[src/rtl/serial_parity_receiver.sv]
// Bit-serial operand receiver: LSB-first data frames plus a parity bit, single-entry output buffer.
// Defining SPR_ERR_COUNT_EN adds a saturating 8-bit error counter output (err_count).
module serial_parity_receiver #(
    parameter int DATA_W     = 8,
    parameter bit ODD_PARITY = 1'b0
) (
    input  logic              clk,
    input  logic              rst_n,
    input  logic              sin_valid,
    input  logic              sin_start,
    input  logic              sin_bit,
    output logic [DATA_W-1:0] out_data,
    output logic              out_valid,
    input  logic              out_ready,
    output logic              par_err,
    output logic              frame_err,
    output logic              overrun
`ifdef SPR_ERR_COUNT_EN
    ,
    output logic [7:0]        err_count
`endif
);

    localparam int CNT_W = (DATA_W > 2) ? $clog2(DATA_W) : 1;
    localparam logic [CNT_W-1:0] LAST_BIT = CNT_W'(DATA_W - 1);

    typedef enum logic [1:0] {
        ST_IDLE,
        ST_DATA,
        ST_PAR
    } state_t;

    state_t            state, state_n;
    logic [CNT_W-1:0]  cnt, cnt_n;
    logic [DATA_W-1:0] shreg, shreg_n;
    logic              acc, acc_n;
    logic [DATA_W-1:0] data_n;
    logic              valid_n;
    logic              par_err_n, frame_err_n, overrun_n;
    logic              frame_done, frame_ok, consume;

    // NOTE: every signal written here gets a default first, so no path leaves one unassigned (no latches).
    always_comb begin
        state_n     = state;
        cnt_n       = cnt;
        shreg_n     = shreg;
        acc_n       = acc;
        data_n      = out_data;
        valid_n     = out_valid;
        par_err_n   = 1'b0;
        frame_err_n = 1'b0;
        overrun_n   = 1'b0;
        frame_done  = 1'b0;
        frame_ok    = 1'b0;
        consume     = out_valid && out_ready;

        if (sin_valid) begin
            if (sin_start) begin
                // A start bit always begins a new frame; mid-frame it also flags the abandoned one.
                frame_err_n = (state != ST_IDLE);
                shreg_n     = '0;
                shreg_n[0]  = sin_bit;
                acc_n       = sin_bit;
                cnt_n       = CNT_W'(1);
                state_n     = ST_DATA;
            end else begin
                case (state)
                    ST_DATA: begin
                        shreg_n[cnt] = sin_bit;
                        acc_n        = acc ^ sin_bit;
                        if (cnt == LAST_BIT) begin
                            cnt_n   = '0;
                            state_n = ST_PAR;
                        end else begin
                            cnt_n = cnt + CNT_W'(1);
                        end
                    end
                    ST_PAR: begin
                        frame_done = 1'b1;
                        frame_ok   = ((acc ^ sin_bit) == ODD_PARITY);
                        cnt_n      = '0;
                        acc_n      = 1'b0;
                        state_n    = ST_IDLE;
                    end
                    default: state_n = ST_IDLE;
                endcase
            end
        end

        if (consume) begin
            valid_n = 1'b0;
        end

        if (frame_done) begin
            if (!frame_ok) begin
                par_err_n = 1'b1;
            end else if (!out_valid || consume) begin
                data_n  = shreg;
                valid_n = 1'b1;
            end else begin
                overrun_n = 1'b1;
            end
        end
    end

    // NOTE: state registers use non-blocking assignments so all flops update together on the edge.
    always_ff @(posedge clk or negedge rst_n) begin
        if (!rst_n) begin
            state     <= ST_IDLE;
            cnt       <= '0;
            shreg     <= '0;
            acc       <= 1'b0;
            out_data  <= '0;
            out_valid <= 1'b0;
            par_err   <= 1'b0;
            frame_err <= 1'b0;
            overrun   <= 1'b0;
        end else begin
            state     <= state_n;
            cnt       <= cnt_n;
            shreg     <= shreg_n;
            acc       <= acc_n;
            out_data  <= data_n;
            out_valid <= valid_n;
            par_err   <= par_err_n;
            frame_err <= frame_err_n;
            overrun   <= overrun_n;
        end
    end

`ifdef SPR_ERR_COUNT_EN
    // Counts the registered pulses, so the count trails each pulse by one cycle.
    always_ff @(posedge clk or negedge rst_n) begin
        if (!rst_n) begin
            err_count <= '0;
        end else if ((par_err || frame_err || overrun) && (err_count != 8'hFF)) begin
            err_count <= err_count + 8'd1;
        end
    end
`endif

endmodule

[config.mk]
export PLATFORM = asap7
export DESIGN_NAME = serial_parity_receiver
export DESIGN_NICKNAME = d
export VERILOG_FILES = /design/src/rtl/serial_parity_receiver.sv
export SDC_FILE = /design/constraint.sdc
export NUM_CORES = 1
export LEC_CHECK = 0
export BUFFER_PORTS_ARGS = -buffer_cell BUFx2_ASAP7_75t_R
export CAP_MARGIN = 15
export CORE_ASPECT_RATIO = 0.5
export CORE_MARGIN = 2.5
export CORE_UTILIZATION = 50
export CORNER = BC
export CTS_CLUSTER_DIAMETER = 10
export DETAILED_ROUTE_END_ITERATION = 10
export PLACE_DENSITY = 0.8
export SYNTH_ARGS = -nofsm -noshare
export SYNTH_HDL_FRONTEND = slang
export SYNTH_SLANG_ARGS = --single-unit
[constraint.sdc]
# times in ps, capacitances in fF
create_clock -name clk -period 214 [get_ports clk]
set_input_delay 10.7 -clock clk [delete_from_list [all_inputs] [get_ports clk]]
set_output_delay 10.7 -clock clk [all_outputs]
set_load 0.5 [all_outputs]
==> results of run 1 <==
## power by group through the flow
stage                     combinational [W]   clock, W  sequential, W
final                              0.000136  0.0000801       0.000197
after global placement             0.000131          0       0.000201
after CTS                          0.000136  0.0000805       0.000197
after floorplan                    0.000117          0       0.000199
after detailed placement           0.000132          0       0.000202
after global routing               0.000143  0.0000849       0.000199
## kinds of logic after synthesis
group / Yosys count
and+or+nand+nor: 48
AOI/OAI and AO/OA: 35
buffers and inverters: 28
DFF: 26
xor gates and xnor gates: 1
other: 1
## path summary, 6_finish.rpt
path / startpoint / end / slack (ps) / cells after the start
max: state[0] / out_data[2] / 41 / 4
min in group clk: sin_bit / shreg[7] / 2 / 4
max reg2reg: state[0] / out_data[2] / 41 / 4
min: rst_n / cnt[0] / 0.4 / 3
max in group asynchronous: rst_n / shreg[0] / 189 / 3
min reg2reg: shreg[4] / out_data[4] / 41 / 1
## through the flow
stage / cells / hold WS, ps / utilization (%) / instance area, µm²
global placement: 206 / 25.0 / 63.5 / 23.0
finish: 218 / 0.401 / 65.9 / 23.9
floorplan: 164 / -6.20 / - / 21.4
detailed placement: 206 / 25.6 / 63.5 / 23.0
CTS: 218 / 1.10 / 65.9 / 23.9
global route: 218 / 1.06 / 65.9 / 23.9
## layout make-up
| class | count | area [µm²] | share of cell area [%] |
|---|---|---|---|
| Tap cell | 30 | 0.875 | 3.66 |
| Multi-Input combinational cell | 84 | 8.85 | 37.0 |
| Tie cell | 26 | 1.14 | 4.76 |
| Clock inverter | 1 | 0.0729 | 0.305 |
| Inverter | 22 | 0.991 | 4.15 |
| Sequential cell | 26 | 9.86 | 41.2 |
| Clock buffer | 3 | 0.219 | 0.915 |
| Timing Repair Buffer | 26 | 1.91 | 7.99 |
## timing repair
item / 4_1_cts / 5_1_grt
endpoints found under the hold margin: 33 / 0
setup endpoints to repair: 0 / 0
hold buffers: 8 / 0
## state kept, by name, summed over array words and instances (netlist names)
name and cells:
state 2, out_data 8, par_err 1, frame_err 1, overrun 1, shreg 8, acc 1, cnt 3
out_valid 1
## Yosys cell counts
cell	instances
AND3x1	8
XNOR2x1	1
OA21x2	5
AO221x2	1
AND2x2	14
AO21x2	1
OR3x1	1
OR5x1	1
NOR3x1	1
OAI21x1	3
OR2x2	7
BUFx6f	2
DFFASRHQNx1	26
AOI21x1	7
AO21x1	8
AO221x1	1
BUFx2	4
OAI22x1	2
INVx3	1
NOR2x1	4
AOI211x1	5
TIEHIx1	1
OA211x2	2
AND4x1	1
AND4x2	5
NAND2x1	4
OR4x1	2
INVx1	21
## critical path: cells and delay by family (launching register included)
kind | cells | cell delay (ps)
flops | 1 | 64
compound gates | 1 | 8
simple gates | 3 | 84
## per-layer routing
metal	wire (µm)	GRT usage, %	vias up	part of all wire (%)
M5	7	0.500	0	2.0
M2	157	7.97	740	44
M4	25	1.48	10	7.1
M3	165	6.40	53	47
M6	0	0	0	0
M7	0	0	-	0
M1	-	-	535	-
==> results.md, run 1 <==
Clock network:
- The root buffer cell is BUFx2.
- The setup fix buffers added after clock tree synthesis is 0.
- The post-CTS clock slew at the launch and capture registers of the worst setup and hold paths is 34 ps.
- The TritonCTS buffer count is 3.
- The number of gates given a new drive strength after cts is 0.
- Counting along the longest clock path gives a buffer depth of 2.
- The TritonCTS clock tree is built.
- The number of H-tree levels is 1.
- The clock latency of the later-clocked register in the worst-skew pair is about 38 ps.
- The number of clock sinks seen by CTS is 26.

Detailed routing:
- After detailed routing, the average wire length per cell comes to around 1.6 µm.
- The number of vias after detailed routing is 1,338.
- The length of the first detailed-routing pass in iterations is 3.
- The routed via count divided by cell count is a little over 6.
- The post-detailed-route DRC marker count is 0.
- The first routing iteration left 21 violations.
- In this run the remaining antenna-violating nets after routing total 0.
- The total length of routed wires is 354 µm.

Critical path:
- At the worst endpoint, the required time is about 240 ps.
- STA classifies the critical path startpoint as a flip-flop.
- The worst setup path is captured at a flip-flop.
- The critical path in this run is classified as reg2reg.
- The library cell contributing the largest single delay on the critical path is DFFASRHQNx1.
- The critical path data arrival time is approximately 200 ps.
- Traced cell by cell, the critical path runs through NAND2x1 > OR4x1 > AND2x2 > AOI21x1.
- Along the worst path, the maximum fanout reaches 9.
- The delay of the slowest cell on the worst path is around 64 ps.

STA:
- The hold violation count in the final report is 0.
- The worst-margin pin slew is between 80 and 90 ps.
- The minimum clock period after layout is around 170 ps.
- The worst slew margin relative to its limit is about 74%.
- The highest achievable clock rate is just under 6 GHz.
- Setup repair after global routing left no endpoint under its margin.
- The worst path setup slack after routing is 40.5 ps.
- The setup skew after layout is 4.53 ps.
- The number of setup violations in the final report is 0.
- Dividing the final minimum period by the clock period gives between 80% and 90%.
- Adding up every negative setup slack in the final design gives 0 ps.
- The max-slew violation count was 0.

Layout:
- Leaving out fill and tap cells, the most frequent cell in the layout is BUFx2.
- The number of antenna diodes in the final layout is 0.
- The layout has a little over 200 filler cells.
- The layout cell share with drive strength beyond 1 is between 30% and 40%.
- In the layout the commonest cells are BUFx2 (28), DFFASRHQNx1 (26), TIEHIx1 (26).
- Relative to the synthesized area, the layout overhead comes to 17.6%.
- The final net count is 195.

Power:
- The clock network fraction of design power is a little under 20%.
- The switching power total is 0.000160 W.
- Summed over all cells, the static leakage comes to 12.1 nW.
- The part of the total power dissipated in combinational logic is 33.0%.
- Net switching is 38.7% of the power.
- The total power after layout is between 0.0004 and 0.0005 W.
- The power per cell area is ~17,000 nW/µm².
- In this run, flip-flops and latches consume between 40% and 50% of the power.
- The worst supply voltage drop on vdd is roughly 4.0 mV.
- Internal power comes to between 0.0002 and 0.0003 W.

Yosys:
- The adder-cell share of the synthesized area is 0%.
- The fraction of the mapped netlist area in compound gates is between 20% and 30%.
- Yosys attributes the largest share of cell area to DFFASRHQNx1 (48%), AND2x2 (6.0%), INVx1 (4.5%).
- The mean instance size in the synthesized netlist is roughly 0.15 µm².
- The largest family of logic cells by synthesized area is simple AND/OR/NAND/NOR gates.
- For this run, the number of Yosys warnings is 1.
- The simple-gate share of the synthesized area is between 20% and 30%.
- Of the post-synthesis cell area, the dominant cell type holds 48.5%.
- The parity-gate share of the synthesized area counting xor and xnor cells is less than 1%.
- The sequential element share of the synthesized area is about half.
- The cell taking the most area after synthesis is DFFASRHQNx1.
- The flip-flop and latch count after synthesis is 26.
- The cell count after synthesis is roughly 140.
- The mapped netlist covers a little over 20 µm².
- The netlist uses 28 different library cells.

Floorplanning:
- The number of standard-cell rows in the floorplan is 15.
- The overall die height is roughly 9.5 µm.
- The initial utilization of the core area, before any placement, comes to 56.0%.
- The area of the core region is ~36 µm².
- The die extent in x is 14.0 µm.
- The number of top-level design ports is 18.
- The die covers roughly 130 µm².

GRT:
- The total congestion overflow after global routing is 0.
- The first-pass GRT wire length is 595 µm.
- Across every metal layer, demand over resource in global routing totals about 3.4%.
- The via count of the first global-routing pass is about 1,300.
- Entering global routing, the biggest net connects 27 pins.

Place:
- The HPWL after detailed placement is around 270 µm.
- At the placement stage, the worst setup path has a slack of between 40 and 50 ps.
- The placer's final routability congestion estimate is 0.510.
- The number of input and output port buffers inserted is 17.

Worst hold path:
- The tightest min-delay check is of the in2async type.

Outcome:
- The flow ran to the end, and the final reports show no timing, DRC or antenna violations.

Flow run:
- The total of max-cap violations is 0.
No activity file was read; power rests on OpenSTA's default activity.
==> inputs of run 2 (changes only) <==
==> constraint.sdc (replaced) <==
# times in ps, capacitances in fF
create_clock -name clk -period 180 [get_ports clk]
set_input_delay 9 -clock clk [delete_from_list [all_inputs] [get_ports clk]]
set_output_delay 9 -clock clk [all_outputs]
set_load 0.5 [all_outputs]
==> results.md, run 2 (synthesis gave the netlist of run 1 again) <==
Clock network:
- TritonCTS built the clock tree.
- The TritonCTS buffer count is 3.
- The number of gates given a new drive strength after cts is 0.
- The cts-stage hold buffer count is 7.
- The root buffer cell is BUFx2.
- In this run the number of H-tree levels came out at 1.
- The later pin in the worst-skew pair is clocked with a latency of between 30 and 40 ps.
- The number of clock sinks seen by CTS is 26.
- The post-CTS clock slew at the launch and capture registers of the worst setup and hold paths is 33 ps.
- Counting along the longest clock path gives a buffer depth of 2.
- The setup fix buffers added after clock tree synthesis is 0.

Outcome:
- The run finished with clean final reports.

GRT:
- The via count of the first global-routing pass is between 1,000 and 1,500.
- After global routing the overflow that remains totals 0.
- Entering global routing, the biggest net connects 27 pins.
- The total global-route track usage is 3.43%.
- The first global-routing pass estimated 590 µm of wire.

Power:
- For this design the static power due to leakage is 12.2 nW.
- The total power after layout is slightly below 0.0005 W.
- The worst supply voltage drop on vdd is 5.04 mV.
- For this design the ratio of total power to cell area is around 20,000 nW/µm².

Place:
- The setup slack after placement is between 10 and 15 ps.
- The HPWL after detailed placement is about 270 µm.
- The congestion estimate from routability-driven global placement came to between 0.5 and 0.6.
- Counting tap cells, the placed design contains a total of between 200 and 250 instances.
- During placement, the flow inserted port buffers numbering 17.

Critical path:
- The data required time of the critical path is between 200 and 250 ps.
- STA classifies the critical path startpoint as a flip-flop.
- The critical path data arrival time is 198 ps.
- The kind of end point of the critical path is a flip-flop.
- The depth of the worst register-to-register path is 4.
- The startpoint-to-endpoint class of the critical path is reg2reg.
- The setup check on the worst reg-to-reg path leaves a slack of a little over 7 ps.
- Of all nets on the critical path, the largest fanout is 9.

Detailed routing:
- The routed via count divided by cell count is roughly 6.0.
- The detailed router finished its first iteration with 31 violations.
- The detail route stage leaves a number of antenna-violating nets equal to 0.
- For this block, wires on M2 add up to roughly 160 µm.
- For this run, the detailed router's first-pass iteration total came to 2.
- The post-detailed-route DRC marker count is 0.
- After detailed routing, the total wire length is 350 µm.
- The number of vias after detailed routing is 1,327.
- The length of routed M3 wiring is about 160 µm.
- The routed length on M4 is around 24 µm.
- The average wire per standard cell is between 1.5 and 2 µm.

STA:
- The max-slew violation count came to 0.
- The worst pin sits at a relative slew slack of 73.5%.
- The worst-margin pin slew is 84.8 ps.
- The worst path setup slack after routing is slightly above 7 ps.
- The minimum clock period after layout is between 150 and 200 ps.
- The hold violation count in the final report came to 0.
- The share of the clock period used by the worst path is a little over nine tenths.
- The clock arrives with 3.44 ps of skew.
- The highest achievable clock rate is a little under 6 GHz.
- The sum of negative setup slack is 0 ps.
- Setup repair after global routing left no endpoint under its margin.
- Setup violations remaining at the end of the flow were counted as 0.

Layout:
- The growth of design area from synthesis to finish is 18.5%.
- The utilization after layout is about two thirds.
- The final net count is slightly below 200.
- The non-filler instance count after layout is 220.
- The most frequent standard cell in the layout excluding fill and tap cells is BUFx2.
- The layout cell share with drive strength beyond 1 is 35.8%.
- The multi-input combinational cell area is just under 9 µm².
- In the layout the commonest cells are BUFx2 (28), DFFASRHQNx1 (26), TIEHIx1 (26).
- The combined flip-flop and latch cell area is just under 10 µm².
- In the final layout, the registers with the most flip-flops are out_data x8, shreg x8, cnt x3.
- The layout has about 200 filler cells.
- The repair_antennas step left the layout with diodes totalling 0.

Floorplanning:
- The region available for standard cell placement spans 36.3 µm².
- The number of standard-cell rows in the floorplan is 15.
- From left edge to right edge, the die measures between 10 and 15 µm.
- The die covers 133 µm².
- For this design the top-level I/O count stands at 18.
- The initial utilization of the core area, before any placement, comes to between 50% and 60%.
- The floorplan step set the die height to 9.51 µm.

Flow run:
- The total of max-cap violations is 0.

Worst hold path:
- The type of the most critical hold path is in2reg.
- Counting instances, the worst hold path has a depth of 4.
-- run 2: cell types whose count changed in the layout (fill, tap and decap cells not counted) --
cell	change
BUFx3	+2
-- run 2: per-stage QoR --
stage / cell area [µm²] / hold slack, ps
floorplan: 21.4 / -7.90
global placement: 23.2 / 23.4
detailed placement: 23.2 / 24.7
CTS: 24.0 / 1.25
global route: 24.1 / 1.26
finish: 24.1 / 2.81
-- run 2: area by class of cell --
class / count / area share, %
tie cells: 26 / 4.72
repair buffers: 28 / 8.66
flip-flops and latches: 26 / 40.9
multi-input cells: 84 / 36.7
clock buffers: 3 / 0.908
well taps: 30 / 3.63
inverters: 22 / 4.12
clock inverters: 1 / 0.303
-- run 2: worst paths after layout --
check | startpoint | to
setup / recovery | acc | out_data[2]
hold / removal | out_ready | overrun
setup reg to reg | acc | out_data[2]
hold reg to reg | shreg[4] | out_data[4]
max in group asynchronous | rst_n | out_data[2]
min in group asynchronous | rst_n | frame_err
-- run 2: routing by layer --
layer / GRT usage [%] / vias to the layer above / part of all wire, %
M1: - / 539 / -
M5: 0.781 / 0 / 2.3
M2: 8.26 / 712 / 45
M6: 0 / 0 / 0
M7: 0 / - / 0
M4: 1.39 / 12 / 6.9
M3: 6.21 / 64 / 45
-- run 2: power by group --
part | internal (W) | switching (W)
Clock | 0.0000263 | 0.0000694
Sequential | 0.000201 | 0.0000334
Combinational | 0.0000748 | 0.0000879
-- run 2: worst max-delay path: stages, from the launching register on --
cell	delay [ps]
DFFASRHQNx1	55
XNOR2x1	25
OR4x1	44
AND2x2	24
AOI21x1	9
==> inputs of run 3 (changes only) <==
--- a/config.mk
+++ b/config.mk
@@ -5,7 +5,7 @@
 export SDC_FILE = /design/constraint.sdc
 export NUM_CORES = 1
 export LEC_CHECK = 0
-export BUFFER_PORTS_ARGS = -buffer_cell BUFx2_ASAP7_75t_R
+export BUFFER_PORTS_ARGS = -buffer_cell BUFx4_ASAP7_75t_R
 export CAP_MARGIN = 15
 export CORE_ASPECT_RATIO = 0.5
 export CORE_MARGIN = 2.5
@@ -17,3 +17,4 @@
 export SYNTH_ARGS = -nofsm -noshare
 export SYNTH_HDL_FRONTEND = slang
 export SYNTH_SLANG_ARGS = --single-unit
+export TNS_END_PERCENT = 50
==> results.md, run 3 (synthesis gave the netlist of run 1 again) <==
Detailed routing:
- In this run, the number of DRC markers left after iteration 0 of detailed routing was 69.
- Dividing the detail-routed wire length by the instance count gives 1.68 µm.
- The post-detailed-route DRC marker count is 0.
- The number of vias after detailed routing is roughly 1,300.
- The routed via count divided by cell count is 6.17.
- Before antenna repair, the detailed router went through 2 iterations.
- The final layout contains routed wiring with a total length of about 370 µm.
- In this run the remaining antenna-violating nets after routing total 0.

GRT:
- The largest net degree at the start of global routing is 27.
- Global routing used under 10% of the available tracks across all layers.
- The first global-routing pass estimated ~620 µm of wire.
- The via count of the first global-routing pass is 1,237.
- Summed over all layers, the global routing overflow is 0.

STA:
- After layout, the worst path uses between 90% and 100% of the clock period.
- The worst-margin pin slew is between 80 and 90 ps.
- Setup repair after global routing left no endpoint under its margin.
- The hold violation count in the final report came to 0.
- Headroom to the max-slew limit came out at between 70% and 80%.
- For this run, the top clock speed supported by timing is slightly below 6 GHz.
- Setup total negative slack on the finished layout was measured at 0 ps.
- The worst path setup slack after routing is about 8.0 ps.
- Setup violations remaining at the end of the flow were counted as 0.
- Subtracting the final worst setup slack from the clock period gives 172 ps.
- Final hold analysis gives a worst-case slack of between 3 and 4 ps.
- For the final database, setup skew stands at roughly 3.8 ps.
- The max-slew violation count was 0.

Place:
- The HPWL after detailed placement is between 200 and 300 µm.
- Prior to clock tree synthesis, the placed netlist has a worst setup slack of around 15 ps.
- The number of input and output port buffers inserted is 17.
- Routability-driven placement finished with a final weighted congestion of 0.523.

Power:
- The internal portion of the total power is a little over 0.0003 W.
- For this design the total switching power over the nets is 0.000190 W.
- Net switching is between 30% and 40% of the power.
- The part of the total power dissipated in combinational logic is roughly 34%.
- For this design the ratio of total power to cell area is about 20,000 nW/µm².
- The total power after layout is roughly 0.00049 W.
- For this design the static power due to leakage is ~13 nW.
- The worst supply voltage drop on vdd is 5.79 mV.
- The share of total power dissipated in sequential elements is 47.5%.
- The clock network burns around a fifth of the power.

Clock network:
- The number of buffers on the longest clock path is 2.
- The number of clock sinks seen by CTS is 26.
- In this run the number of H-tree levels came out at 1.
- Post-CTS timing repair inserted 0 buffers for setup.
- TritonCTS built the clock tree.
- The TritonCTS buffer count is 3.
- CTS placed an instance of BUFx2 at the clock tree root.
- The later pin in the worst-skew pair is clocked with a latency of about 37 ps.
- The post-CTS clock slew at the launch and capture registers of the worst setup and hold paths is approximately 32 ps.

Critical path:
- The worst path buffer plus inverter count is 1.
- In this run the register-to-register setup slack is 8 ps.
- The critical path data arrival time is ~200 ps.
- The kind of cell with the highest combined delay along the critical path is simple AND/OR/NAND/NOR gates.
- Walking the worst path, the cells encountered are INVx3 > AND4x2 > AND3x1 > OR2x2.
- Of all nets on the critical path, the largest fanout is 11.
- At the worst endpoint, the required time is around 200 ps.
- STA classifies the critical path endpoint as a flip-flop.
- STA classifies the critical path startpoint as a flip-flop.
- The startpoint-to-endpoint class of the critical path is reg2reg.
- The delay of the slowest cell on the worst path is between 60 and 70 ps.
- The library cell contributing the largest single delay on the critical path is DFFASRHQNx1.

Floorplanning:
- Row generation in the floorplan step produced 15 rows.
- The total area inside the core boundary comes to ~36 µm².
- The die extent in x is 14.0 µm.
- In this run the count of I/O pins placed on the die edge is 18.
- The overall die height is 9.51 µm.
- The die covers ~130 µm².
- The initial utilization of the core area, before any placement, comes to a little under three fifths.

Worst hold path:
- The path class of the tightest hold or removal check is in2reg.

Layout:
- At the end of the flow, the number of nets in the layout was 195.
- The repair_antennas step left the layout with diodes totalling 0.
- The growth of design area from synthesis to finish is 20.1%.
- Counting the fill cells in the layout gives around 200.
- The largest registers in the layout are out_data x8, shreg x8, cnt x3.
- In the layout the commonest cells are DFFASRHQNx1 (26), TIEHIx1 (26), INVx1 (21).
- The layout cell share with drive strength beyond 1 is 35.1%.

Flow run:
- The tool flagged a number of max-cap violations equal to 0.

Outcome:
- The run finished with clean final reports.
[run 3: cell count changes in the layout (fill, tap and decap cells not counted), sizes merged]
| cell | before | now |
|---|---|---|
| BUF | 31 | 29 |
[run 3: final timing paths]
kind	start	to	cells after the start
min reg2reg	shreg[2]	out_data[2]	1
min	sin_bit	shreg[7]	4
max reg2reg	state[0]	shreg[2]	4
max	state[0]	shreg[2]	4
max in group asynchronous	rst_n	out_valid	3
min in group asynchronous	rst_n	frame_err	3
[run 3: timing repair]
action	CTS	global route
hold endpoints to repair	34	0
hold buffers	8	0
gates resized for setup	0	0
setup endpoints to repair	0	0
[run 3: metal layers]
metal / wire (µm) / up-vias / GRT usage, %
M1: - / 535 / -
M2: 156 / 737 / 8.61
M3: 171 / 62 / 6.63
M4: 28 / 10 / 1.39
M5: 9 / 0 / 0.562
M6: 0 / 0 / 0
M7: 0 / - / 0
[run 3: cell type report]
cell class / count / area, µm² / area share (%)
clock inverter: 1 / 0.0729 / 0.299
sequential: 26 / 9.86 / 40.4
tap: 30 / 0.875 / 3.58
inverter: 22 / 0.991 / 4.06
timing repair buffer: 26 / 2.41 / 9.86
multi-input combinational: 84 / 8.85 / 36.3
tie: 26 / 1.14 / 4.66
clock buffer: 3 / 0.219 / 0.896
[run 3: worst register-to-register path, stage delays in order (launching register included)]
cell,delay (ps)
DFFASRHQNx1,64
INVx3,22
AND4x2,38
AND3x1,21
OR2x2,15
[run 3: power by group through the flow]
stage                     Sequential [W]  Clock (W)  Combinational, W
after floorplan                 0.000236          0          0.000139
after global placement          0.000240          0          0.000160
after detailed placement        0.000240          0          0.000161
after CTS                       0.000235  0.0000964          0.000166
after global routing            0.000237   0.000100          0.000175
final                           0.000235  0.0000927          0.000167
[run 3: per-stage QoR]
stage | cells | cell area, µm² | utilization, %
finish | 218 | 24.4 | 67.2
detailed placement | 206 | 23.5 | 64.8
floorplan | 164 | 21.4 | -
CTS | 218 | 24.4 | 67.2
global route | 218 | 24.4 | 67.2
global placement | 206 | 23.5 | 64.8
